The PDK used here is ASAP7 with modified .lib files: the timing, capacitance and power values were changed, while the .lef, .gds and wire RC files are unchanged. All results below are for the modified .lib, and differ from what the original PDK gives.

<file path="config.mk">
export PLATFORM = asap7
export DESIGN_NAME = booth2_pp_generator_flat
export DESIGN_NICKNAME = d
export VERILOG_FILES = /design/src/rtl/booth2_pp_generator_if.sv /design/src/rtl/booth2_pp_generator.sv /design/src/flat_wrapper.sv
export SDC_FILE = /design/constraint.sdc
export NUM_CORES = 1
export LEC_CHECK = 0
export BUFFER_PORTS_ARGS = -buffer_cell BUFx2_ASAP7_75t_R
export CAP_MARGIN = 20
export CORE_ASPECT_RATIO = 2
export CORE_UTILIZATION = 40
export CORNER = TC
export DETAILED_ROUTE_END_ITERATION = 7
export PLACE_DENSITY = 0.62
export SYNTH_ARGS = -nofsm -noshare
export SYNTH_HDL_FRONTEND = slang
export SYNTH_SLANG_ARGS = --single-unit
export TC_NLDM_LIB_FILES = /design/modified/asap7sc7p5t_AO_RVT_TT_nldm_211120.lib /design/modified/asap7sc7p5t_INVBUF_RVT_TT_nldm_220122.lib /design/modified/asap7sc7p5t_OA_RVT_TT_nldm_211120.lib /design/modified/asap7sc7p5t_SIMPLE_RVT_TT_nldm_211120.lib /design/modified/asap7sc7p5t_SEQ_RVT_TT_nldm_220123.lib
</file>
<file path="constraint.sdc">
# times in ps, capacitances in fF
create_clock -name sys_clk -period 595 [get_ports sys_clk]
set_clock_uncertainty 10 [all_clocks]
set_input_delay 29.75 -clock sys_clk [delete_from_list [all_inputs] [get_ports sys_clk]]
set_output_delay 29.75 -clock sys_clk [all_outputs]
set_load 3 [all_outputs]
</file>
<file path="src/rtl/booth2_pp_generator_if.sv">
// Operand-in / partial-product-out bundle for the Booth-2 PP generator.
// slave is the generator's view, master is the surrounding datapath's view.
interface booth2_pp_generator_if #(
  parameter int TAG_W = 4
);
  logic             in_valid;
  logic             in_ready;
  logic [15:0]      mcand;
  logic [15:0]      mplier;
  logic [TAG_W-1:0] in_tag;
  logic             out_valid;
  logic             out_ready;
  logic [16:0]      pp1;
  logic [16:0]      pp2;
  logic [16:0]      pp3;
  logic [16:0]      pp4;
  logic [16:0]      pp5;
  logic [16:0]      pp6;
  logic [16:0]      pp7;
  logic [16:0]      pp8;
  logic             ovf;
  logic [TAG_W-1:0] out_tag;

  modport slave (
    input  in_valid, mcand, mplier, in_tag, out_ready,
    output in_ready, out_valid, ovf, out_tag,
    output pp1, pp2, pp3, pp4, pp5, pp6, pp7, pp8
  );

  modport master (
    output in_valid, mcand, mplier, in_tag, out_ready,
    input  in_ready, out_valid, ovf, out_tag,
    input  pp1, pp2, pp3, pp4, pp5, pp6, pp7, pp8
  );
endinterface

</file>
<file path="src/rtl/booth2_pp_generator.sv">
// Radix-4 Booth partial-product generator for a 16x16 signed multiplier.
// Two registered stages: operands, then eight 17-bit two's complement PPs.
module booth2_pp_generator #(
  parameter int TAG_W = 4
) (
  input  logic sys_clk,
  input  logic sys_rst_n,
  input  logic flush,
  booth2_pp_generator_if.slave bus
);

  logic             s1_valid;
  logic [15:0]      s1_a;
  logic [15:0]      s1_b;
  logic [TAG_W-1:0] s1_tag;

  logic             out_valid;
  logic [16:0]      pp_q [8];
  logic             ovf_q;
  logic [TAG_W-1:0] tag_q;

  logic             adv2;
  logic             in_ready;
  logic             accept;

  logic [16:0]      pp_d [8];
  logic             ovf_d;
  logic [16:0]      b_ext;
  logic [17:0]      a18;
  logic [17:0]      mag;
  logic [17:0]      p18;
  logic [2:0]       bits;
  logic             sel_zero;
  logic             sel_one;
  logic             sel_two;

  assign adv2     = !out_valid | bus.out_ready;
  assign in_ready = !flush & (!s1_valid | adv2);
  assign accept   = bus.in_valid & in_ready;

  // b_ext[0] stands in for B[-1]
  assign b_ext = {s1_b, 1'b0};
  assign a18   = {{2{s1_a[15]}}, s1_a};

  always_comb begin
    ovf_d    = 1'b0;
    bits     = 3'b000;
    sel_zero = 1'b1;
    sel_one  = 1'b0;
    sel_two  = 1'b0;
    mag      = '0;
    p18      = '0;
    for (int i = 0; i < 8; i++) begin
      bits     = b_ext[2*i +: 3];
      sel_one  = bits[1] ^ bits[0];
      sel_two  = (bits == 3'b011) | (bits == 3'b100);
      sel_zero = !sel_one & !sel_two;
      unique case (1'b1)
        sel_zero: mag = '0;
        sel_one:  mag = a18;
        sel_two:  mag = {a18[16:0], 1'b0};
        default:  mag = '0;
      endcase
      p18     = bits[2] ? -mag : mag;
      pp_d[i] = p18[16:0];
      // 17-bit truncation is lossy only when the top two bits disagree
      ovf_d   = ovf_d | (p18[17] ^ p18[16]);
    end
  end

  always_ff @(posedge sys_clk or negedge sys_rst_n) begin
    if (!sys_rst_n) begin
      s1_valid  <= 1'b0;
      s1_a      <= '0;
      s1_b      <= '0;
      s1_tag    <= '0;
      out_valid <= 1'b0;
      ovf_q     <= 1'b0;
      tag_q     <= '0;
      for (int i = 0; i < 8; i++) begin
        pp_q[i] <= '0;
      end
    end else if (flush) begin
      s1_valid  <= 1'b0;
      out_valid <= 1'b0;
    end else begin
      s1_valid <= accept | (s1_valid & !adv2);
      if (accept) begin
        s1_a   <= bus.mcand;
        s1_b   <= bus.mplier;
        s1_tag <= bus.in_tag;
      end
      if (adv2) begin
        out_valid <= s1_valid;
        ovf_q     <= ovf_d;
        tag_q     <= s1_tag;
        for (int i = 0; i < 8; i++) begin
          pp_q[i] <= pp_d[i];
        end
      end
    end
  end

  assign bus.in_ready  = in_ready;
  assign bus.out_valid = out_valid;
  assign bus.ovf       = ovf_q;
  assign bus.out_tag   = tag_q;
  assign bus.pp1       = pp_q[0];
  assign bus.pp2       = pp_q[1];
  assign bus.pp3       = pp_q[2];
  assign bus.pp4       = pp_q[3];
  assign bus.pp5       = pp_q[4];
  assign bus.pp6       = pp_q[5];
  assign bus.pp7       = pp_q[6];
  assign bus.pp8       = pp_q[7];

endmodule

</file>
<file path="src/flat_wrapper.sv">
// flat-port wrapper written by rule: the top's interface ports become plain ports
module booth2_pp_generator_flat 
#(
  parameter int TAG_W = 4
)
  (sys_clk, sys_rst_n, flush, bus_in_valid, bus_mcand, bus_mplier, bus_in_tag, bus_out_ready, bus_in_ready, bus_out_valid, bus_ovf, bus_out_tag, bus_pp1, bus_pp2, bus_pp3, bus_pp4, bus_pp5, bus_pp6, bus_pp7, bus_pp8);
  booth2_pp_generator_if #(.TAG_W(TAG_W)) bus_i ();
  input  logic sys_clk;
  input  logic sys_rst_n;
  input  logic flush;
  input wire logic [$bits(bus_i.in_valid)-1:0] bus_in_valid;
  input wire logic [$bits(bus_i.mcand)-1:0] bus_mcand;
  input wire logic [$bits(bus_i.mplier)-1:0] bus_mplier;
  input wire logic [$bits(bus_i.in_tag)-1:0] bus_in_tag;
  input wire logic [$bits(bus_i.out_ready)-1:0] bus_out_ready;
  output wire logic [$bits(bus_i.in_ready)-1:0] bus_in_ready;
  output wire logic [$bits(bus_i.out_valid)-1:0] bus_out_valid;
  output wire logic [$bits(bus_i.ovf)-1:0] bus_ovf;
  output wire logic [$bits(bus_i.out_tag)-1:0] bus_out_tag;
  output wire logic [$bits(bus_i.pp1)-1:0] bus_pp1;
  output wire logic [$bits(bus_i.pp2)-1:0] bus_pp2;
  output wire logic [$bits(bus_i.pp3)-1:0] bus_pp3;
  output wire logic [$bits(bus_i.pp4)-1:0] bus_pp4;
  output wire logic [$bits(bus_i.pp5)-1:0] bus_pp5;
  output wire logic [$bits(bus_i.pp6)-1:0] bus_pp6;
  output wire logic [$bits(bus_i.pp7)-1:0] bus_pp7;
  output wire logic [$bits(bus_i.pp8)-1:0] bus_pp8;
  assign bus_i.in_valid = bus_in_valid;
  assign bus_i.mcand = bus_mcand;
  assign bus_i.mplier = bus_mplier;
  assign bus_i.in_tag = bus_in_tag;
  assign bus_i.out_ready = bus_out_ready;
  assign bus_in_ready = bus_i.in_ready;
  assign bus_out_valid = bus_i.out_valid;
  assign bus_ovf = bus_i.ovf;
  assign bus_out_tag = bus_i.out_tag;
  assign bus_pp1 = bus_i.pp1;
  assign bus_pp2 = bus_i.pp2;
  assign bus_pp3 = bus_i.pp3;
  assign bus_pp4 = bus_i.pp4;
  assign bus_pp5 = bus_i.pp5;
  assign bus_pp6 = bus_i.pp6;
  assign bus_pp7 = bus_i.pp7;
  assign bus_pp8 = bus_i.pp8;
  booth2_pp_generator #(.TAG_W(TAG_W)) u_core (.sys_clk(sys_clk), .sys_rst_n(sys_rst_n), .flush(flush), .bus(bus_i));
endmodule
</file>
<file path="asap7_excerpts/config.mk">
# Excerpt of asap7/config.mk
# The design's config.mk overrides what is set with ?=.
export DONT_USE_CELLS          = *x1p*_ASAP7* *xp*_ASAP7*
export DONT_USE_CELLS          += SDF* ICG*
export PLACE_DENSITY ?= 0.60
export MIN_ROUTING_LAYER       ?= M2
export MIN_CLK_ROUTING_LAYER   ?= M4
export MAX_ROUTING_LAYER       ?= M7
</file>
<file path="asap7_excerpts/tech.lef">
# Excerpt of asap7/lef/asap7_tech_1x_201209.lef
LAYER M1
  TYPE ROUTING ;
  DIRECTION VERTICAL ;
  PITCH 0.036 ;
  WIDTH 0.018 ;
END M1
LAYER M2
  TYPE ROUTING ;
  DIRECTION HORIZONTAL ;
  WIDTH 0.018 ;
  PITCH 0.045 0.036 ;
END M2
LAYER M3
  TYPE ROUTING ;
  DIRECTION VERTICAL ;
  PITCH 0.036 ;
  WIDTH 0.018 ;
END M3
LAYER M4
  TYPE ROUTING ;
  DIRECTION HORIZONTAL ;
  PITCH 0.048 ;
  WIDTH 0.024 ;
END M4
LAYER M5
  TYPE ROUTING ;
  DIRECTION VERTICAL ;
  PITCH 0.048 ;
  WIDTH 0.024 ;
END M5
LAYER M6
  TYPE ROUTING ;
  DIRECTION HORIZONTAL ;
  PITCH 0.064 ;
  WIDTH 0.032 ;
END M6
LAYER M7
  TYPE ROUTING ;
  DIRECTION VERTICAL ;
  PITCH 0.064 ;
  WIDTH 0.032 ;
  TYPE ROUTING ;
  DIRECTION VERTICAL ;
END M7
# Excerpt of asap7/lef/asap7sc7p5t_28_R_1x_220121a.lef
SITE asap7sc7p5t
  CLASS CORE ;
  SIZE 0.054 BY 0.270 ;
END asap7sc7p5t
</file>
<file path="asap7_excerpts/setRC.tcl">
# Excerpt of asap7/setRC.tcl
# kohm/um and fF/um, for estimates until the routed wires are extracted.
set_layer_rc -layer M2 -resistance 4.62311E-02 -capacitance 1.84542E-01
set_layer_rc -layer M3 -resistance 3.63251E-02 -capacitance 1.53955E-01
set_layer_rc -layer M4 -resistance 2.03083E-02 -capacitance 1.89434E-01
set_layer_rc -layer M5 -resistance 1.93005E-02 -capacitance 1.71593E-01
set_layer_rc -layer M6 -resistance 1.18619E-02 -capacitance 1.76146E-01
set_layer_rc -layer M7 -resistance 1.25311E-02 -capacitance 1.47030E-01
set_wire_rc -signal -resistance 3.23151E-02 -capacitance 1.73323E-01
set_wire_rc -clock -resistance 5.13971E-02 -capacitance 1.44549E-01
</file>
<file path="asap7_excerpts/modified/cells.lib">
/* modified .lib: these are not the original PDK's values */
/* An excerpt, not the whole library; the values are the modified ones that the flow read. It holds,
   for a selection of cell families, the type with the most instances after synthesis (run 1). It
   also covers part of the worst setup path after layout (run 1). Delay tables are given for some
   arcs of that path, cut to the rows and columns near its slews and loads. Where several tables fit
   an arc's edges, the slowest sets its delay; tables that set no delay on this path are left out.
   Further tables are examples, with their first few index points only. Units and nominal
   conditions, the same in each file, are given once. Everything else is left out. */
/* /design/modified/asap7sc7p5t_AO_RVT_TT_nldm_211120.lib (modified) */
library (asap7sc7p5t_AO_RVT_TT_nldm_211120) {
  delay_model : table_lookup;
  capacitive_load_unit (1,ff);
  leakage_power_unit : "1pW";
  time_unit : "1ps";
  voltage_unit : "1V";
  input_threshold_pct_fall : 50;
  input_threshold_pct_rise : 50;
  nom_voltage : 0.7;
  output_threshold_pct_fall : 50;
  output_threshold_pct_rise : 50;
  slew_lower_threshold_pct_fall : 10;
  slew_lower_threshold_pct_rise : 10;
  slew_upper_threshold_pct_fall : 90;
  slew_upper_threshold_pct_rise : 90;
  lu_table_template (delay_template_7x7_x1) {
    variable_1 : input_net_transition;
    variable_2 : total_output_net_capacitance;
  }
  power_lut_template (power_template_7x7_x1) {
    variable_1 : input_transition_time;
    variable_2 : total_output_net_capacitance;
  }
  cell (AO21x1_ASAP7_75t_R) {
    area : 0.08748;
    leakage_power () {
      value : 161.373;
    }
    pin (Y) {
      direction : output;
      function : "(A1 * A2) + (B)";
      max_capacitance : 46.08;
      internal_power () {
        related_pin : "B";
        when : "(!A1 * !A2)";
        rise_power (power_template_7x7_x1) {
          index_1 ("5, 10");
          index_2 ("0.72, 1.44");
          values ( \
            "0.174855, 0.181868", \
            "0.167658, 0.174275" \
          );
        }
      }
    }
    pin (A1) {
      direction : input;
      capacitance : 0.550465;
    }
    pin (A2) {
      direction : input;
      capacitance : 0.56432;
    }
    pin (B) {
      direction : input;
      capacitance : 0.56503;
    }
  }
  cell (AO222x2_ASAP7_75t_R) {
    area : 0.17496;
    pin (Y) {
      direction : output;
      function : "(A1 * A2) + (B1 * B2) + (C1 * C2)";
      max_capacitance : 92.16;
      timing () {
        related_pin : "B1";
        timing_sense : positive_unate;
        timing_type : combinational;
        when : "(A1 * !A2 * B2 * C1 * !C2)";
        cell_fall (delay_template_7x7_x1) {
          index_1 ("10, 20, 40");
          index_2 ("1.44, 2.88, 5.76");
          values ( \
            "53.7238, 59.2606, 67.9488", \
            "56.6536, 62.1664, 70.9481", \
            "62.845, 68.3764, 77.1155" \
          );
        }
      }
    }
    pin (A1) {
      direction : input;
      capacitance : 0.542479;
    }
    pin (A2) {
      direction : input;
      capacitance : 0.509519;
    }
    pin (B1) {
      direction : input;
      capacitance : 0.538954;
    }
    pin (B2) {
      direction : input;
      capacitance : 0.494056;
    }
    pin (C1) {
      direction : input;
      capacitance : 0.583253;
    }
    pin (C2) {
      direction : input;
      capacitance : 0.540329;
    }
  }
  cell (AO22x1_ASAP7_75t_R) {
    area : 0.13122;
    pin (Y) {
      direction : output;
      function : "(A1 * A2) + (B1 * B2)";
      max_capacitance : 46.08;
      timing () {
        related_pin : "A1";
        timing_sense : positive_unate;
        timing_type : combinational;
        when : "(A2 * !B1 * B2)";
        cell_fall (delay_template_7x7_x1) {
          index_1 ("10, 20, 40");
          index_2 ("0.72, 1.44, 2.88");
          values ( \
            "33.5165, 37.6884, 44.7219", \
            "36.9075, 41.0725, 48.1081", \
            "43.1064, 47.2675, 54.3848" \
          );
        }
      }
    }
    pin (A1) {
      direction : input;
      capacitance : 0.369553;
    }
    pin (A2) {
      direction : input;
      capacitance : 0.40449;
    }
    pin (B1) {
      direction : input;
      capacitance : 0.392963;
    }
    pin (B2) {
      direction : input;
      capacitance : 0.419208;
    }
  }
}
/* /design/modified/asap7sc7p5t_INVBUF_RVT_TT_nldm_220122.lib (modified) */
library (asap7sc7p5t_INVBUF_RVT_TT_nldm_211120) {
  lu_table_template (delay_template_7x7_x1) {
    variable_1 : input_net_transition;
    variable_2 : total_output_net_capacitance;
  }
  power_lut_template (power_template_7x7_x1) {
    variable_1 : input_transition_time;
    variable_2 : total_output_net_capacitance;
  }
  cell (BUFx2_ASAP7_75t_R) {
    area : 0.0729;
    leakage_power () {
      value : 226.467;
    }
    pin (Y) {
      direction : output;
      function : "A";
      max_capacitance : 92.16;
      timing () {
        related_pin : "A";
        timing_sense : positive_unate;
        timing_type : combinational;
        cell_rise (delay_template_7x7_x1) {
          index_1 ("5, 10, 20");
          index_2 ("1.44, 2.88, 5.76");
          values ( \
            "17.8247, 21.3145, 27.6032", \
            "19.6957, 23.1122, 29.5161", \
            "23.096, 26.5356, 32.7965" \
          );
        }
      }
      internal_power () {
        related_pin : "A";
        rise_power (power_template_7x7_x1) {
          index_1 ("5, 10");
          index_2 ("1.44, 2.88, 5.76");
          values ( \
            "0.15989, 0.167536, 0.17444", \
            "0.156536, 0.163547, 0.171367" \
          );
        }
      }
    }
    pin (A) {
      direction : input;
      capacitance : 0.587707;
    }
  }
  cell (INVx1_ASAP7_75t_R) {
    area : 0.04374;
    leakage_power () {
      value : 51.1588;
    }
    pin (Y) {
      direction : output;
      function : "!A";
      max_capacitance : 46.08;
      timing () {
        related_pin : "A";
        timing_sense : negative_unate;
        timing_type : combinational;
        cell_rise (delay_template_7x7_x1) {
          index_1 ("5, 10, 20");
          index_2 ("0.72, 1.44, 2.88");
          values ( \
            "9.80815, 13.9746, 22.1172", \
            "12.3531, 16.4946, 24.5843", \
            "16.4623, 21.6814, 30.0537" \
          );
        }
      }
    }
    pin (A) {
      direction : input;
      capacitance : 0.681921;
    }
  }
}
/* /design/modified/asap7sc7p5t_OA_RVT_TT_nldm_211120.lib (modified) */
library (asap7sc7p5t_OA_RVT_TT_nldm_211120) {
  lu_table_template (delay_template_7x7_x1) {
    variable_1 : input_net_transition;
    variable_2 : total_output_net_capacitance;
  }
  cell (OA21x2_ASAP7_75t_R) {
    area : 0.10206;
    leakage_power () {
      value : 309.41;
    }
    pin (Y) {
      direction : output;
      function : "(A1 * B) + (A2 * B)";
      max_capacitance : 92.16;
    }
    pin (A1) {
      direction : input;
      capacitance : 0.549137;
    }
    pin (A2) {
      direction : input;
      capacitance : 0.579042;
    }
    pin (B) {
      direction : input;
      capacitance : 0.566927;
    }
  }
  cell (OA31x2_ASAP7_75t_R) {
    area : 0.2187;
    pin (Y) {
      direction : output;
      function : "(A1 * B1) + (A2 * B1) + (A3 * B1)";
      max_capacitance : 92.16;
      timing () {
        related_pin : "A3";
        timing_sense : positive_unate;
        timing_type : combinational;
        cell_fall (delay_template_7x7_x1) {
          index_1 ("20, 40");
          index_2 ("1.44, 2.88, 5.76");
          values ( \
            "45.2662, 51.0226, 60.5111", \
            "53.6482, 59.5736, 69.1482" \
          );
        }
      }
    }
    pin (A1) {
      direction : input;
      capacitance : 0.872938;
    }
    pin (A2) {
      direction : input;
      capacitance : 0.877454;
    }
    pin (A3) {
      direction : input;
      capacitance : 1.053;
    }
    pin (B1) {
      direction : input;
      capacitance : 0.496782;
    }
  }
}
/* /design/modified/asap7sc7p5t_SIMPLE_RVT_TT_nldm_211120.lib (modified) */
library (asap7sc7p5t_SIMPLE_RVT_TT_nldm_211120) {
  lu_table_template (delay_template_7x7_x1) {
    variable_1 : input_net_transition;
    variable_2 : total_output_net_capacitance;
  }
  cell (AND2x2_ASAP7_75t_R) {
    area : 0.08748;
    leakage_power () {
      value : 163.267;
    }
    pin (Y) {
      direction : output;
      function : "(A * B)";
      max_capacitance : 92.16;
      timing () {
        related_pin : "A";
        timing_sense : positive_unate;
        timing_type : combinational;
        cell_rise (delay_template_7x7_x1) {
          index_1 ("5, 10, 20");
          index_2 ("1.44, 2.88, 5.76");
          values ( \
            "29.04, 34.3949, 43.6986", \
            "30.8502, 36.189, 45.5285", \
            "34.3002, 39.6298, 48.9455" \
          );
        }
      }
    }
    pin (A) {
      direction : input;
      capacitance : 0.589658;
    }
    pin (B) {
      direction : input;
      capacitance : 0.642113;
    }
  }
  cell (NAND2x1_ASAP7_75t_R) {
    area : 0.08748;
    leakage_power () {
      value : 88.4984;
    }
    pin (Y) {
      direction : output;
      function : "(!A) + (!B)";
      max_capacitance : 46.08;
      timing () {
        related_pin : "A";
        timing_sense : negative_unate;
        timing_type : combinational;
        cell_rise (delay_template_7x7_x1) {
          index_1 ("5, 10");
          index_2 ("0.72, 1.44");
          values ( \
            "13.9053, 17.8773", \
            "16.2039, 20.3064" \
          );
        }
      }
    }
    pin (A) {
      direction : input;
      capacitance : 1.15851;
    }
    pin (B) {
      direction : input;
      capacitance : 1.15869;
    }
  }
  cell (NOR2x1_ASAP7_75t_R) {
    area : 0.08748;
    leakage_power () {
      value : 137.045;
    }
    pin (Y) {
      direction : output;
      function : "(!A * !B)";
      max_capacitance : 46.08;
      timing () {
        related_pin : "A";
        timing_sense : negative_unate;
        timing_type : combinational;
        cell_rise (delay_template_7x7_x1) {
          index_1 ("5, 10");
          index_2 ("0.72, 1.44");
          values ( \
            "8.45149, 11.0064", \
            "9.82071, 12.3957" \
          );
        }
      }
    }
    pin (A) {
      direction : input;
      capacitance : 1.22166;
    }
    pin (B) {
      direction : input;
      capacitance : 1.24096;
    }
  }
  cell (OR3x1_ASAP7_75t_R) {
    area : 0.08748;
    leakage_power () {
      value : 198.561;
    }
    pin (Y) {
      direction : output;
      function : "(A) + (B) + (C)";
      max_capacitance : 46.08;
      timing () {
        related_pin : "A";
        timing_sense : positive_unate;
        timing_type : combinational;
        cell_fall (delay_template_7x7_x1) {
          index_1 ("20, 40, 80");
          index_2 ("2.88, 5.76");
          values ( \
            "66.1748, 83.5972", \
            "75.6679, 93.0433", \
            "89.9051, 107.93" \
          );
        }
      }
    }
    pin (A) {
      direction : input;
      capacitance : 0.668405;
    }
    pin (B) {
      direction : input;
      capacitance : 0.62496;
    }
    pin (C) {
      direction : input;
      capacitance : 0.625283;
    }
  }
  cell (OR4x1_ASAP7_75t_R) {
    area : 0.10206;
    pin (Y) {
      direction : output;
      function : "(A) + (B) + (C) + (D)";
      max_capacitance : 46.08;
      timing () {
        related_pin : "B";
        timing_sense : positive_unate;
        timing_type : combinational;
        cell_fall (delay_template_7x7_x1) {
          index_1 ("20, 40, 80");
          index_2 ("1.44, 2.88, 5.76, 11.52");
          values ( \
            "70.3111, 81.4556, 100.122, 133.429", \
            "78.1306, 89.3435, 107.989, 141.222", \
            "90.6883, 102.227, 121.396, 154.974" \
          );
        }
      }
    }
    pin (A) {
      direction : input;
      capacitance : 0.673678;
    }
    pin (B) {
      direction : input;
      capacitance : 0.623596;
    }
    pin (C) {
      direction : input;
      capacitance : 0.618988;
    }
    pin (D) {
      direction : input;
      capacitance : 0.640972;
    }
  }
  cell (TIEHIx1_ASAP7_75t_R) {
    area : 0.04374;
    leakage_power () {
      value : 0.859296;
    }
    pin (H) {
      direction : output;
      function : "1";
    }
  }
  cell (XNOR2x2_ASAP7_75t_R) {
    area : 0.16038;
    leakage_power () {
      value : 423.401;
    }
    pin (Y) {
      direction : output;
      function : "(A * B) + (!A * !B)";
      max_capacitance : 92.16;
      timing () {
        related_pin : "A";
        timing_sense : positive_unate;
        timing_type : combinational;
        when : "B";
        cell_rise (delay_template_7x7_x1) {
          index_1 ("5, 10");
          index_2 ("1.44, 2.88");
          values ( \
            "20.5566, 24.0258", \
            "21.6404, 25.1092" \
          );
        }
      }
    }
    pin (A) {
      direction : input;
      capacitance : 0.836483;
    }
    pin (B) {
      direction : input;
      capacitance : 0.808699;
    }
  }
}
/* /design/modified/asap7sc7p5t_SEQ_RVT_TT_nldm_220123.lib (modified) */
library (asap7sc7p5t_SEQ_RVT_TT_nldm_220123) {
  lu_table_template (delay_template_7x7) {
    variable_1 : input_net_transition;
    variable_2 : total_output_net_capacitance;
  }
  power_lut_template (passive_power_template_7x1) {
    variable_1 : input_transition_time;
  }
  cell (DFFASRHQNx1_ASAP7_75t_R) {
    area : 0.37908;
    leakage_power () {
      value : 288.555;
    }
    pin (QN) {
      direction : output;
      function : "IQN";
      max_capacitance : 46.08;
      timing () {
        related_pin : "CLK";
        timing_sense : non_unate;
        timing_type : rising_edge;
        cell_fall (delay_template_7x7) {
          index_1 ("10, 20, 40");
          index_2 ("2.88, 5.76");
          values ( \
            "64.1192, 76.6083", \
            "67.2448, 79.7361", \
            "72.5157, 85.0107" \
          );
        }
      }
    }
    pin (CLK) {
      direction : input;
      capacitance : 0.578624;
      internal_power () {
        when : "(!D * !RESETN * !SETN * !QN)";
        rise_power (passive_power_template_7x1) {
          index_1 ("5, 10");
          values ( \
            "0.445913, 0.44106" \
          );
        }
      }
    }
    pin (D) {
      direction : input;
      capacitance : 0.702099;
    }
    pin (RESETN) {
      direction : input;
      capacitance : 0.924737;
    }
    pin (SETN) {
      direction : input;
      capacitance : 1.34931;
    }
    ff (IQN,IQNN) {
      clear : "!SETN";
      clocked_on : "CLK";
      next_state : "!D";
      preset : "!RESETN";
    }
  }
}
</file>
Results with the modified .lib:
Word level (Yosys, flattened, before mapping)
Index checks and enable logic that the tools add are counted.
{ "totals": {"register_bits": 179, "latchBits": 0, "ram_bits": 0, "rom_bits": 0, "in_bits": 41, "word_cells": 100, "mem_count": 0} }
{ "classes": {"add_sub_neg": 8, "multipliers": 0, "n_div": 0, "order_cmp": 0, "eq_ne": 15, "n_shift": 0, "mux": 19, "bitwise": 36, "reduce_logical": 7} }
{ "op_table": {"columns": ["operator", "count"], "rows": [
  ["18-bit case mux with 2 select lines", 8],
  ["18-bit 2-to-1 mux", 8],
  ["18-bit negator", 8],
  ["3-bit by 2-bit == test with 1-bit output, second input constant", 7],
  ["3-bit == test, second input constant", 7],
  ["1-bit bitwise OR", 17],
  ["1-bit XOR", 15],
  ["1-bit logical NOT", 4],
  ["2-bit AND reduction", 2],
  ["1-bit AND", 3],
  ["1-bit 2-to-1 mux", 3],
  ["2-bit == test, second input constant", 1],
  ["2-bit nonzero test", 1],
  ["1-bit NOT", 1]
]} }

Longest topological paths before layout
Gate-level depths: netlist (run 1).
{ "logic_depth": {"ltp_word": 13, "depth_mapped": 10, "mapped_depth_nobuf": 7} }

Least setup slack after synthesis (run 1)
OpenSTA, ideal clock, no wires.
{ "synth_timing": {"kind": "reg-to-reg", "startpoint": "register u_core.s1_b[15]", "endpoint": "register u_core.ovf_q (netlist: u_core.bus.ovf)", "arrival_time_ps": 534.9, "path_slack_ps": 25.8, "path_stages_with_launch": 10, "synth_period_minus_slack_ps": 569.2, "cell_sequence": "DFFASRHQNx1 -> OR3x2 -> OA221x2 -> AO32x1 -> BUFx3 -> OR4x1 -> BUFx3 -> OR5x1 -> NAND3x1 -> OA31x2"} }
{ "synth_between": {"elab_chain_cells": 7} }
{ "synth_lines": {"columns": ["item", "line_no", "source"], "rows": [
  ["start, declared", "booth2_pp_generator.sv:14", "logic [15:0] s1_b;"],
  ["start signal, assigned", "booth2_pp_generator.sv:90", "s1_b <= bus.mplier;"],
  ["3-bit by 2-bit == test with 1-bit output / 3-bit == test (equally long branches)", "booth2_pp_generator.sv:56", "sel_two = (bits == 3'b011) | (bits == 3'b100);"],
  ["1-bit bitwise OR", "booth2_pp_generator.sv:56", null],
  ["18-bit case mux with 2 select lines", "booth2_pp_generator.sv:58", "unique case (1'b1)"],
  ["18-bit negator", "booth2_pp_generator.sv:64", "p18 = bits[2] ? -mag : mag;"],
  ["18-bit 2-to-1 mux *", "booth2_pp_generator.sv:64", null],
  ["1-bit XOR *", "booth2_pp_generator.sv:67", "ovf_d = ovf_d | (p18[17] ^ p18[16]);"],
  ["1-bit bitwise OR *", "booth2_pp_generator.sv:67", null],
  ["end signal, assigned", "booth2_pp_generator.sv:95", "ovf_q <= ovf_d;"],
  ["end, declared", "booth2_pp_generator.sv:19", "logic ovf_q;"]
]} }
Mark *: on every way between the ends. The rest lies on a longest branch, timed or not.
A chain may end at the register's enable or synchronous reset.

Worst setup path after layout (run 1)
{ "layout_timing": {"startpoint": "register u_core.s1_b[9]", "endpoint": "register u_core.ovf_q (netlist: u_core.bus.ovf)"} }
{ "layout_between": {"elab_chain_cells": 10} }
{ "layout_lines": {"columns": ["item", "line_no"], "rows": [
  ["3-bit by 2-bit == test with 1-bit output / 3-bit == test (equally long branches)", "booth2_pp_generator.sv:56"],
  ["1-bit bitwise OR", "booth2_pp_generator.sv:56"],
  ["18-bit case mux with 2 select lines", "booth2_pp_generator.sv:58"],
  ["18-bit negator", "booth2_pp_generator.sv:64"],
  ["18-bit 2-to-1 mux", "booth2_pp_generator.sv:64"],
  ["1-bit XOR", "booth2_pp_generator.sv:67"],
  ["1-bit bitwise OR", "booth2_pp_generator.sv:67"],
  ["1-bit bitwise OR * (3 in series)", "booth2_pp_generator.sv:67"]
]} }
Marked as above.

Cells and area after synthesis (run 1), for the excerpt's cell types
{ "synth_cells_by_type": {"columns": ["lib_cell", "count", "area_um2"], "rows": [
  ["AO21x1", 202, 17.671],
  ["DFFASRHQNx1", 179, 67.855],
  ["INVx1", 170, 7.436],
  ["BUFx2", 151, 11.008],
  ["AND2x2", 121, 10.585],
  ["OA21x2", 100, 10.206],
  ["OR3x1", 93, 8.136],
  ["NAND2x1", 84, 7.348],
  ["NOR2x1", 77, 6.736],
  ["XNOR2x2", 60, 9.623],
  ["OR4x1", 28, 2.858],
  ["OA31x2", 6, 1.312],
  ["AO22x1", 3, 0.394],
  ["AO222x2", 2, 0.350],
  ["TIEHIx1", 1, 0.044],
  ["types not in the excerpt (26)", 416, 53.173],
  ["total", 1693, 214.734]
]} }

Worst setup path after layout (run 1), arc by arc
Extracted parasitics: loads include the wires, and delays are computed at the effective capacitance, not at the whole load.
{ "layout_launch": {"kind": "reg-to-reg", "launch_clock_arrival_ps": 87.3} }
{ "layout_path_arcs": {"columns": ["lib_cell", "arc", "edge_in_out", "wire_delay_in_ps", "input_transition_ps", "load_cap_fF", "cell_delay_ps"], "rows": [
  ["DFFASRHQNx1", "CLK -> QN", "rise -> fall", 0.0, 16.3, 3.83, 70.1],
  ["OR3x1", "A -> Y", "fall -> fall", 0.1, 42.4, 3.31, 78.9],
  ["OA211x2", "C -> Y", "fall -> fall", 0.5, 51.3, 1.64, 88.6],
  ["AO22x1", "A1 -> Y", "fall -> fall", 0.1, 26.8, 1.50, 43.4],
  ["OR4x1", "B -> Y", "fall -> fall", 0.1, 21.4, 3.48, 85.6],
  ["OR4x1", "B -> Y", "fall -> fall", 0.7, 57.5, 1.76, 86.1],
  ["AO222x2", "B1 -> Y", "fall -> fall", 0.3, 37.9, 2.57, 66.3],
  ["OA31x2", "A3 -> Y", "fall -> fall", 0.7, 26.5, 0.74, 45.2]
]} }
{ "layout_path_end": {"arrival_time_ps": 654.0, "t_required_ps": 664.4, "path_slack_ps": 10.3} }

Results with the modified .lib:
==> summary.md, run 1 <==
| Metric | Value |
|---|---|
| Post-synthesis cell type count | 41 |
| Reg power frac | 0.330 |
| Worst slew margin | 0.2734 |
| LEAKAGE | 0.2611 µW |
| Port bufs | 183 |
| Design area | 257.3 µm² |
| DR vias | 17480 |
| Htree depth | 4 |
| Switching Fraction | 0.3556 |
| RSZ-0062 raised after global routing | no |
| Logic pwr share | 0.513 |
| Syn Area/Cell | 0.1268 µm² |
| DRC viols | 0 |
| Clk pwr share | 0.158 |
| Cell Rows | 121 |
| Overall Global Routing Usage | 0.1098 |
| Top FF cell, synth | DFFASRHQNx1 |
| Starting Density | 0.4030 |
| FF-to-FF End | u_core.bus.ovf$_DFFE_PN0P_ |
| CP required | 664 ps |
| DR vias/cell | 7.336 |
| Die Y | 34.77 µm |
| Fmax achieved | 1.710 GHz |
| Area contributors post-synth | DFFASRHQNx1, AO21x1, BUFx2 |
| Yosys top cell by area | DFFASRHQNx1 |
| Clock latency on the worst-skew pair | 91 ps |
| Min Tclk post-route | 584.7 ps |
| Startpoint Class | flop |
| Largest net degree at the start of global routing | 77 |
| Async SR Flop Fraction | 1.000 |
| Remaining global-route overflow | 0 |
| Ys Warns | 1 |
| Psw | 886.8 µW |
| Cts bufs inserted | 17 |
| TritonRoute pass-1 iters | 4 |
| CP Capture Type | flop |
| Die ar. | 639.1 µm² |
| R2r worst-path depth | 7 |
| Nets@finish | 2169 |
| Setup TNS | 0 ps |
| Final count of negative-setup-slack endpoints | 0 |
| TritonCTS clock tree | done |
| Synth Instances | 1693 |
| R2R Setup Slk | 10 ps |
| Longest Clk Path Bufs | 2 |
| Register area share after synthesis | 0.3160 |
| Critical Path AT | 654 ps |
| Root buffer cell | BUFx8 |
| Pwr per Cell Area | 9693 mW/mm² |
| Boundary Pins | 184 |
| WS Path Type | flop to flop |
| Avg WL per Cell | 2.477 µm |
| Critical R2R Launch | u_core.s1_b[9]$_DFFE_PN0P_ |
| Vias in the first global route | 15210 |
| GPL Wtd Cong | 0.5856 |
| Clock sinks | 179 |
| Max-cap violations | 0 |
| WL M4 | 543 µm |
| Status | complete, no violations |
| Worst slew pin tran | 232.5 ps |
| Wire length on M2 | 2219 µm |
| Post-Syn Area | 214.7 µm² |
| Post-synthesis register bit count | 179 |
| Final hold vios | 0 |
| Peak VDD IR | 4.612 mV |
| Die W | 18.38 µm |
| Max FO, Critical Path | 4 |
| Internal power | 1607 µW |
| Fraction of layout cells with a size suffix above 1 | 0.4166 |
| Reg clk slew, reported paths | 18 ps |
| Remaining antenna violation count | 0 |
| Fin. max-slew vios | 0 |
| Area Overhead vs Synth | 19.81% |
| Hold Path Class | input pin to async pin |
| DRT iter0 DRCs | 475 |
| Placement-stage cell area | 240.5 µm² |
| Top cell type's share of synthesized area | 0.3160 |
| Routed wire length | 5903 µm |
| Post-DP HPWL | 4259 µm |
| Antenna cells | 0 |
| Placeable Area | 532.8 µm² |
| Total length of routed M3 wires | 3049 µm |
| First-pass GRT wire length | 8864 µm |
| Final period utilization | 0.9826 |
==> sequential cells by signal, indices dropped and copies added, names as in the netlist <==
| register | cells |
|---|---|
| u_core.bus.pp1 | 17 |
| u_core.bus.pp2 | 17 |
| u_core.bus.pp3 | 17 |
| u_core.bus.pp4 | 17 |
| u_core.bus.pp5 | 17 |
| u_core.bus.pp6 | 17 |
| u_core.bus.pp7 | 17 |
| u_core.bus.pp8 | 17 |
| u_core.s1_a | 16 |
| u_core.s1_b | 16 |
| u_core.bus.out_tag | 4 |
| u_core.s1_tag | 4 |
| u_core.bus.out_valid | 1 |
| u_core.bus.ovf | 1 |
| u_core.s1_valid | 1 |
==> power groups by stage <==
| stage | logic, µW | clock network (µW) | registers, µW |
|---|---|---|---|
| after floorplan | 1040 | 0 | 817 |
| after global placement | 1250 | 0 | 834 |
| after detailed placement | 1260 | 0 | 835 |
| after CTS | 1280 | 396 | 822 |
| after global routing | 1330 | 408 | 827 |
| final | 1280 | 393 | 822 |
==> area by class of cell <==
cell class | count | area (µm²)
fill | 2883 | 275.5
multi-input combinational | 1184 | 127.6
sequential | 179 | 67.86
timing repair buffer | 396 | 31.68
tie | 179 | 7.829
inverter | 171 | 7.494
tap | 242 | 7.057
clock buffer | 21 | 5.686
clock inverter | 11 | 2.070
==> placed cells by master (no fill, tap or decap), types with 7 or more instances in the layout <==
cell type,netlist,final
AND2x2,121,121
AND3x1,63,63
AND4x1,21,21
AO21x1,202,202
AO31x2,17,17
AOI211x1,12,12
AOI21x1,31,31
AOI22x1,7,7
BUFx16f,0,16
BUFx2,151,303
BUFx3,5,76
BUFx6f,2,13
DFFASRHQNx1,179,179
INVx1,170,170
NAND2x1,84,84
NOR2x1,77,77
NOR3x1,9,9
OA211x2,54,54
OA21x2,100,100
OA22x2,33,33
OAI21x1,38,38
OAI22x1,29,29
OR2x2,30,30
OR3x1,93,93
OR4x1,28,28
TIEHIx1,1,179
XNOR2x2,60,60
XOR2x2,34,34
==> what timing repair did <==
item | 4_1_cts | 5_1_grt
hold buffers | 120 | 0
setup buffers | 0 | 2
endpoints found under the setup margin | 0 | 1
hold endpoints to repair | 107 | 0
==> cell usage after synthesis, drive strengths merged (5+ instances only) <==
| cell type | number |
|---|---|
| OR2 | 30 |
| NAND2 | 84 |
| OA22 | 33 |
| OR4 | 28 |
| OAI21 | 38 |
| AOI221 | 6 |
| OA21 | 100 |
| AO21 | 202 |
| XOR2 | 34 |
| AO221 | 5 |
| AO31 | 17 |
| XNOR2 | 60 |
| NOR2 | 77 |
| AOI21 | 31 |
| INV | 171 |
| NAND3 | 6 |
| AOI211 | 12 |
| AOI22 | 7 |
| OAI22 | 29 |
| OA31 | 6 |
| AND2 | 121 |
| AND3 | 63 |
| NOR3 | 9 |
| DFFASRHQN | 179 |
| BUF | 158 |
| OA211 | 54 |
| OR3 | 94 |
| AND4 | 21 |
==> worst max-delay path by stage <==
stage                                                 to  slack [ps]                   startpoint  depth (start not counted)
after CTS                 u_core.bus.pp8[15]$_DFFE_PN0P_          15  u_core.s1_b[15]$_DFFE_PN0P_                          9
after global placement        u_core.bus.ovf$_DFFE_PN0P_          27   u_core.s1_b[9]$_DFFE_PN0P_                          7
after detailed placement  u_core.bus.pp8[15]$_DFFE_PN0P_          22  u_core.s1_b[15]$_DFFE_PN0P_                          9
final                         u_core.bus.ovf$_DFFE_PN0P_          10   u_core.s1_b[9]$_DFFE_PN0P_                          7
after global routing      u_core.bus.pp5[16]$_DFFE_PN0P_           2   u_core.s1_b[9]$_DFFE_PN0P_                          8
after floorplan               u_core.bus.ovf$_DFFE_PN0P_          26  u_core.s1_b[15]$_DFFE_PN0P_                          9
==> through the flow <==
stage / hold slack [ps] / util / worst slack, ps / power [µW] / instances
finish: 0.2360 / 0.4829 / 10.33 / 2494 / 2383
global route: 2.006 / 0.4829 / 2.126 / 2563 / 2383
CTS: 2.493 / 0.4826 / 15.27 / 2498 / 2381
detailed placement: 43.97 / 0.4514 / 22.04 / 2092 / 2229
global placement: 43.30 / 0.4514 / 27.41 / 2088 / 2229
floorplan: 0.06860 / - / 25.84 / 1859 / 1871
==> cells by family (layout without fill, tap and decap cells) <==
logic type	Yosys count	after routing	synth area share
AOI/OAI and AO/OA	552	552	0.2957
xor gates and xnor gates	94	94	0.07021
DFF	179	179	0.3160
and+or+nand+nor	538	538	0.2283
other	1	179	0.0002037
buffers and inverters	329	599	0.08956
==> layer usage <==
layer | global-route usage | part of all wire
M2 | 0.2583 | 0.38
M3 | 0.2325 | 0.52
M4 | 0.02428 | 0.092
M5 | 0.01755 | 0.015
M6 | 0 | 0
M7 | 0 | 0
==> critical path: stages (launching register included) <==
cell	delay [ps]
DFFASRHQNx1	70
OR3x1	79
OA211x2	89
AO22x1	43
OR4x1	86
OR4x1	86
AO222x2	66
OA31x2	45
Note: power is estimated with default switching activity, not from simulation.
==> run 2, diff against run 1 <==
==> constraint.sdc (replaced) <==
# times in ps, capacitances in fF
create_clock -name sys_clk -period 640 [get_ports sys_clk]
set_clock_uncertainty 10 [all_clocks]
set_input_delay 32 -clock sys_clk [delete_from_list [all_inputs] [get_ports sys_clk]]
set_output_delay 32 -clock sys_clk [all_outputs]
set_load 3 [all_outputs]
Results with the modified .lib:
==> run 2 against run 1 <==
Via count rose by 0.27%; sequential power is 6.7% lower; largest power group unchanged; sequential share of layout area increased by 0.29 points.
==> summary.md, run 2 (synthesized netlist as in run 1, its figures left out) <==
| Metric | Value |
|---|---|
| TritonCTS clock tree | done |
| Slowest stage cell, crit path | OA211x2 |
| Most frequent cells in the layout | BUFx2, AO21x1, DFFASRHQNx1, TIEHIx1, INVx1 |
| Remaining global-route overflow | 0 |
| Post-DP HPWL | 4177 µm |
| Cell Rows | 121 |
| Final hold vios | 0 |
| Root buffer cell | BUFx8 |
| Crit path max-delay family | simple AND/OR/NAND/NOR gates |
| Max incr delay on CP | 74 ps |
| Crit path cell chain | BUFx3 > INVx1 > OR3x1 > OA211x2 > AND4x1 > AND2x2 > AO222x2 > OA31x2 |
| Die Y | 34.77 µm |
| Startpoint Class | flop |
| Buffer and inverter count on the worst path | 2 |
| Worst slew margin | 0.4027 |
| DRC viols | 0 |
| CP Capture Type | flop |
| Reg clk slew, reported paths | 18 ps |
| Starting Density | 0.4030 |
| Routed wire length | 5922 µm |
| Max FO, Critical Path | 30 |
| Avg WL per Cell | 2.518 µm |
| Clock latency on the worst-skew pair | 91 ps |
| Fraction of layout cells with a size suffix above 1 | 0.4081 |
| Most common cell after layout, fill and taps aside | BUFx2 |
| DR vias | 17530 |
| Critical Path AT | 684 ps |
| Pwr per Cell Area | 9048 mW/mm² |
| Htree depth | 4 |
| Peak VDD IR | 3.870 mV |
| Critical R2R Launch | u_core.s1_b[7]$_DFFE_PN0P_ |
| Setup bufs post-CTS | 0 |
| Hold Path Class | input pin to async pin |
| First-pass GRT wire length | 8777 µm |
| Antenna cells | 0 |
| Placeable Area | 532.8 µm² |
| Overall Global Routing Usage | 0.1089 |
| Setup TNS | 0 ps |
| Remaining antenna violation count | 0 |
| TritonRoute pass-1 iters | 4 |
| WS Path Type | flop to flop |
| R2R Setup Slk | 24 ps |
| R2r worst-path depth | 8 |
| GPL Wtd Cong | 0.5825 |
| Area Overhead vs Synth | 18.50% |
| Boundary Pins | 184 |
| Post-cts sizing count | 0 |
| LEAKAGE | 0.2554 µW |
| Die ar. | 639.1 µm² |
| Design area | 254.5 µm² |
| Max-cap violations | 0 |
| DRT iter0 DRCs | 514 |
| Fmax achieved | 1.623 GHz |
| Vias in the first global route | 15040 |
| Nets@finish | 2139 |
| Placement-stage cell area | 238.0 µm² |
| FF-to-FF End | u_core.bus.ovf$_DFFE_PN0P_ |
| Status | complete, no violations |
| Largest net degree at the start of global routing | 103 |
| Min Tclk post-route | 616.3 ps |
| Cts bufs inserted | 17 |
| Fin. max-slew vios | 0 |
| DR vias/cell | 7.453 |
| Die W | 18.38 µm |
| Longest Clk Path Bufs | 2 |
| Final count of negative-setup-slack endpoints | 0 |
| RSZ-0062 raised after global routing | no |
| Clock sinks | 179 |
| CP required | 707 ps |
| Port bufs | 183 |
| Worst slew pin tran | 191.1 ps |
| Final period utilization | 0.9630 |
[run 2: cell count changes in the layout (fill, tap and decap cells not counted), sizes merged]
cell | previous run | this run
BUF | 417 | 385
CKINVDC | 4 | 3
INV | 178 | 180
[run 2: worst min-delay path: stages]
cell and delay, ps:
BUFx2 14, BUFx2 16, BUFx2 18, BUFx6f 18, BUFx10 33
[run 2: where the power goes]
group / leakage [µW] / total [µW] / internal (µW) / switching (µW)
Combinational: 0.208 / 1170 / 595 / 577
Clock: 0.0160 / 362 / 184 / 178
Sequential: 0.0314 / 767 / 700 / 67.0
[run 2: layer usage]
| metal | track usage | vias up | wire length [µm] |
|---|---|---|---|
| M7 | 0 | - | 0 |
| M6 | 0 | 0 | 0 |
| M5 | 0.01755 | 0 | 100 |
| M4 | 0.02507 | 100 | 538 |
| M3 | 0.2294 | 1161 | 3032 |
| M2 | 0.2561 | 9834 | 2251 |
| M1 | - | 6434 | - |
[run 2: per-stage QoR]
step | setup WS (ps) | hold slack, ps | total power [µW] | std cells | utilization
2_1_floorplan | 70.84 | 2.319 | 1729 | 1871 | -
3_3_place_gp | 37.34 | 30.89 | 1929 | 2203 | 0.4468
3_5_place_dp | 34.03 | 30.04 | 1933 | 2203 | 0.4468
4_1_cts | 30.42 | 1.101 | 2308 | 2351 | 0.4768
5_1_grt | 5.566 | 1.220 | 2365 | 2352 | 0.4776
6_report | 23.68 | 1.525 | 2302 | 2352 | 0.4776
[run 2: worst max-delay path by stage]
| stage | start | to | slack [ps] | depth (start not counted) |
|---|---|---|---|---|
| floorplan | u_core.s1_b[15]$_DFFE_PN0P_ | u_core.bus.ovf$_DFFE_PN0P_ | 71 | 9 |
| global placement | u_core.s1_b[15]$_DFFE_PN0P_ | u_core.bus.ovf$_DFFE_PN0P_ | 37 | 8 |
| detailed placement | u_core.s1_b[15]$_DFFE_PN0P_ | u_core.bus.ovf$_DFFE_PN0P_ | 34 | 8 |
| CTS | u_core.s1_b[7]$_DFFE_PN0P_ | u_core.bus.ovf$_DFFE_PN0P_ | 30 | 8 |
| global route | u_core.s1_b[7]$_DFFE_PN0P_ | u_core.bus.ovf$_DFFE_PN0P_ | 6 | 8 |
| finish | u_core.s1_b[7]$_DFFE_PN0P_ | u_core.bus.ovf$_DFFE_PN0P_ | 24 | 8 |
[run 2: layout make-up]
cell class	instances	area, µm²
repair buffers	366	29.17
fillers	2824	278.3
clock inverters	12	1.939
multi-input cells	1184	127.6
clock buffers	19	5.497
well taps	242	7.057
flip-flops and latches	179	67.86
inverters	171	7.494
tie cells	179	7.829
[run 2: what timing repair did]
item                       CTS  global route
hold buffers               117             0
hold endpoints to repair    85             0
setup endpoints to repair    0             0
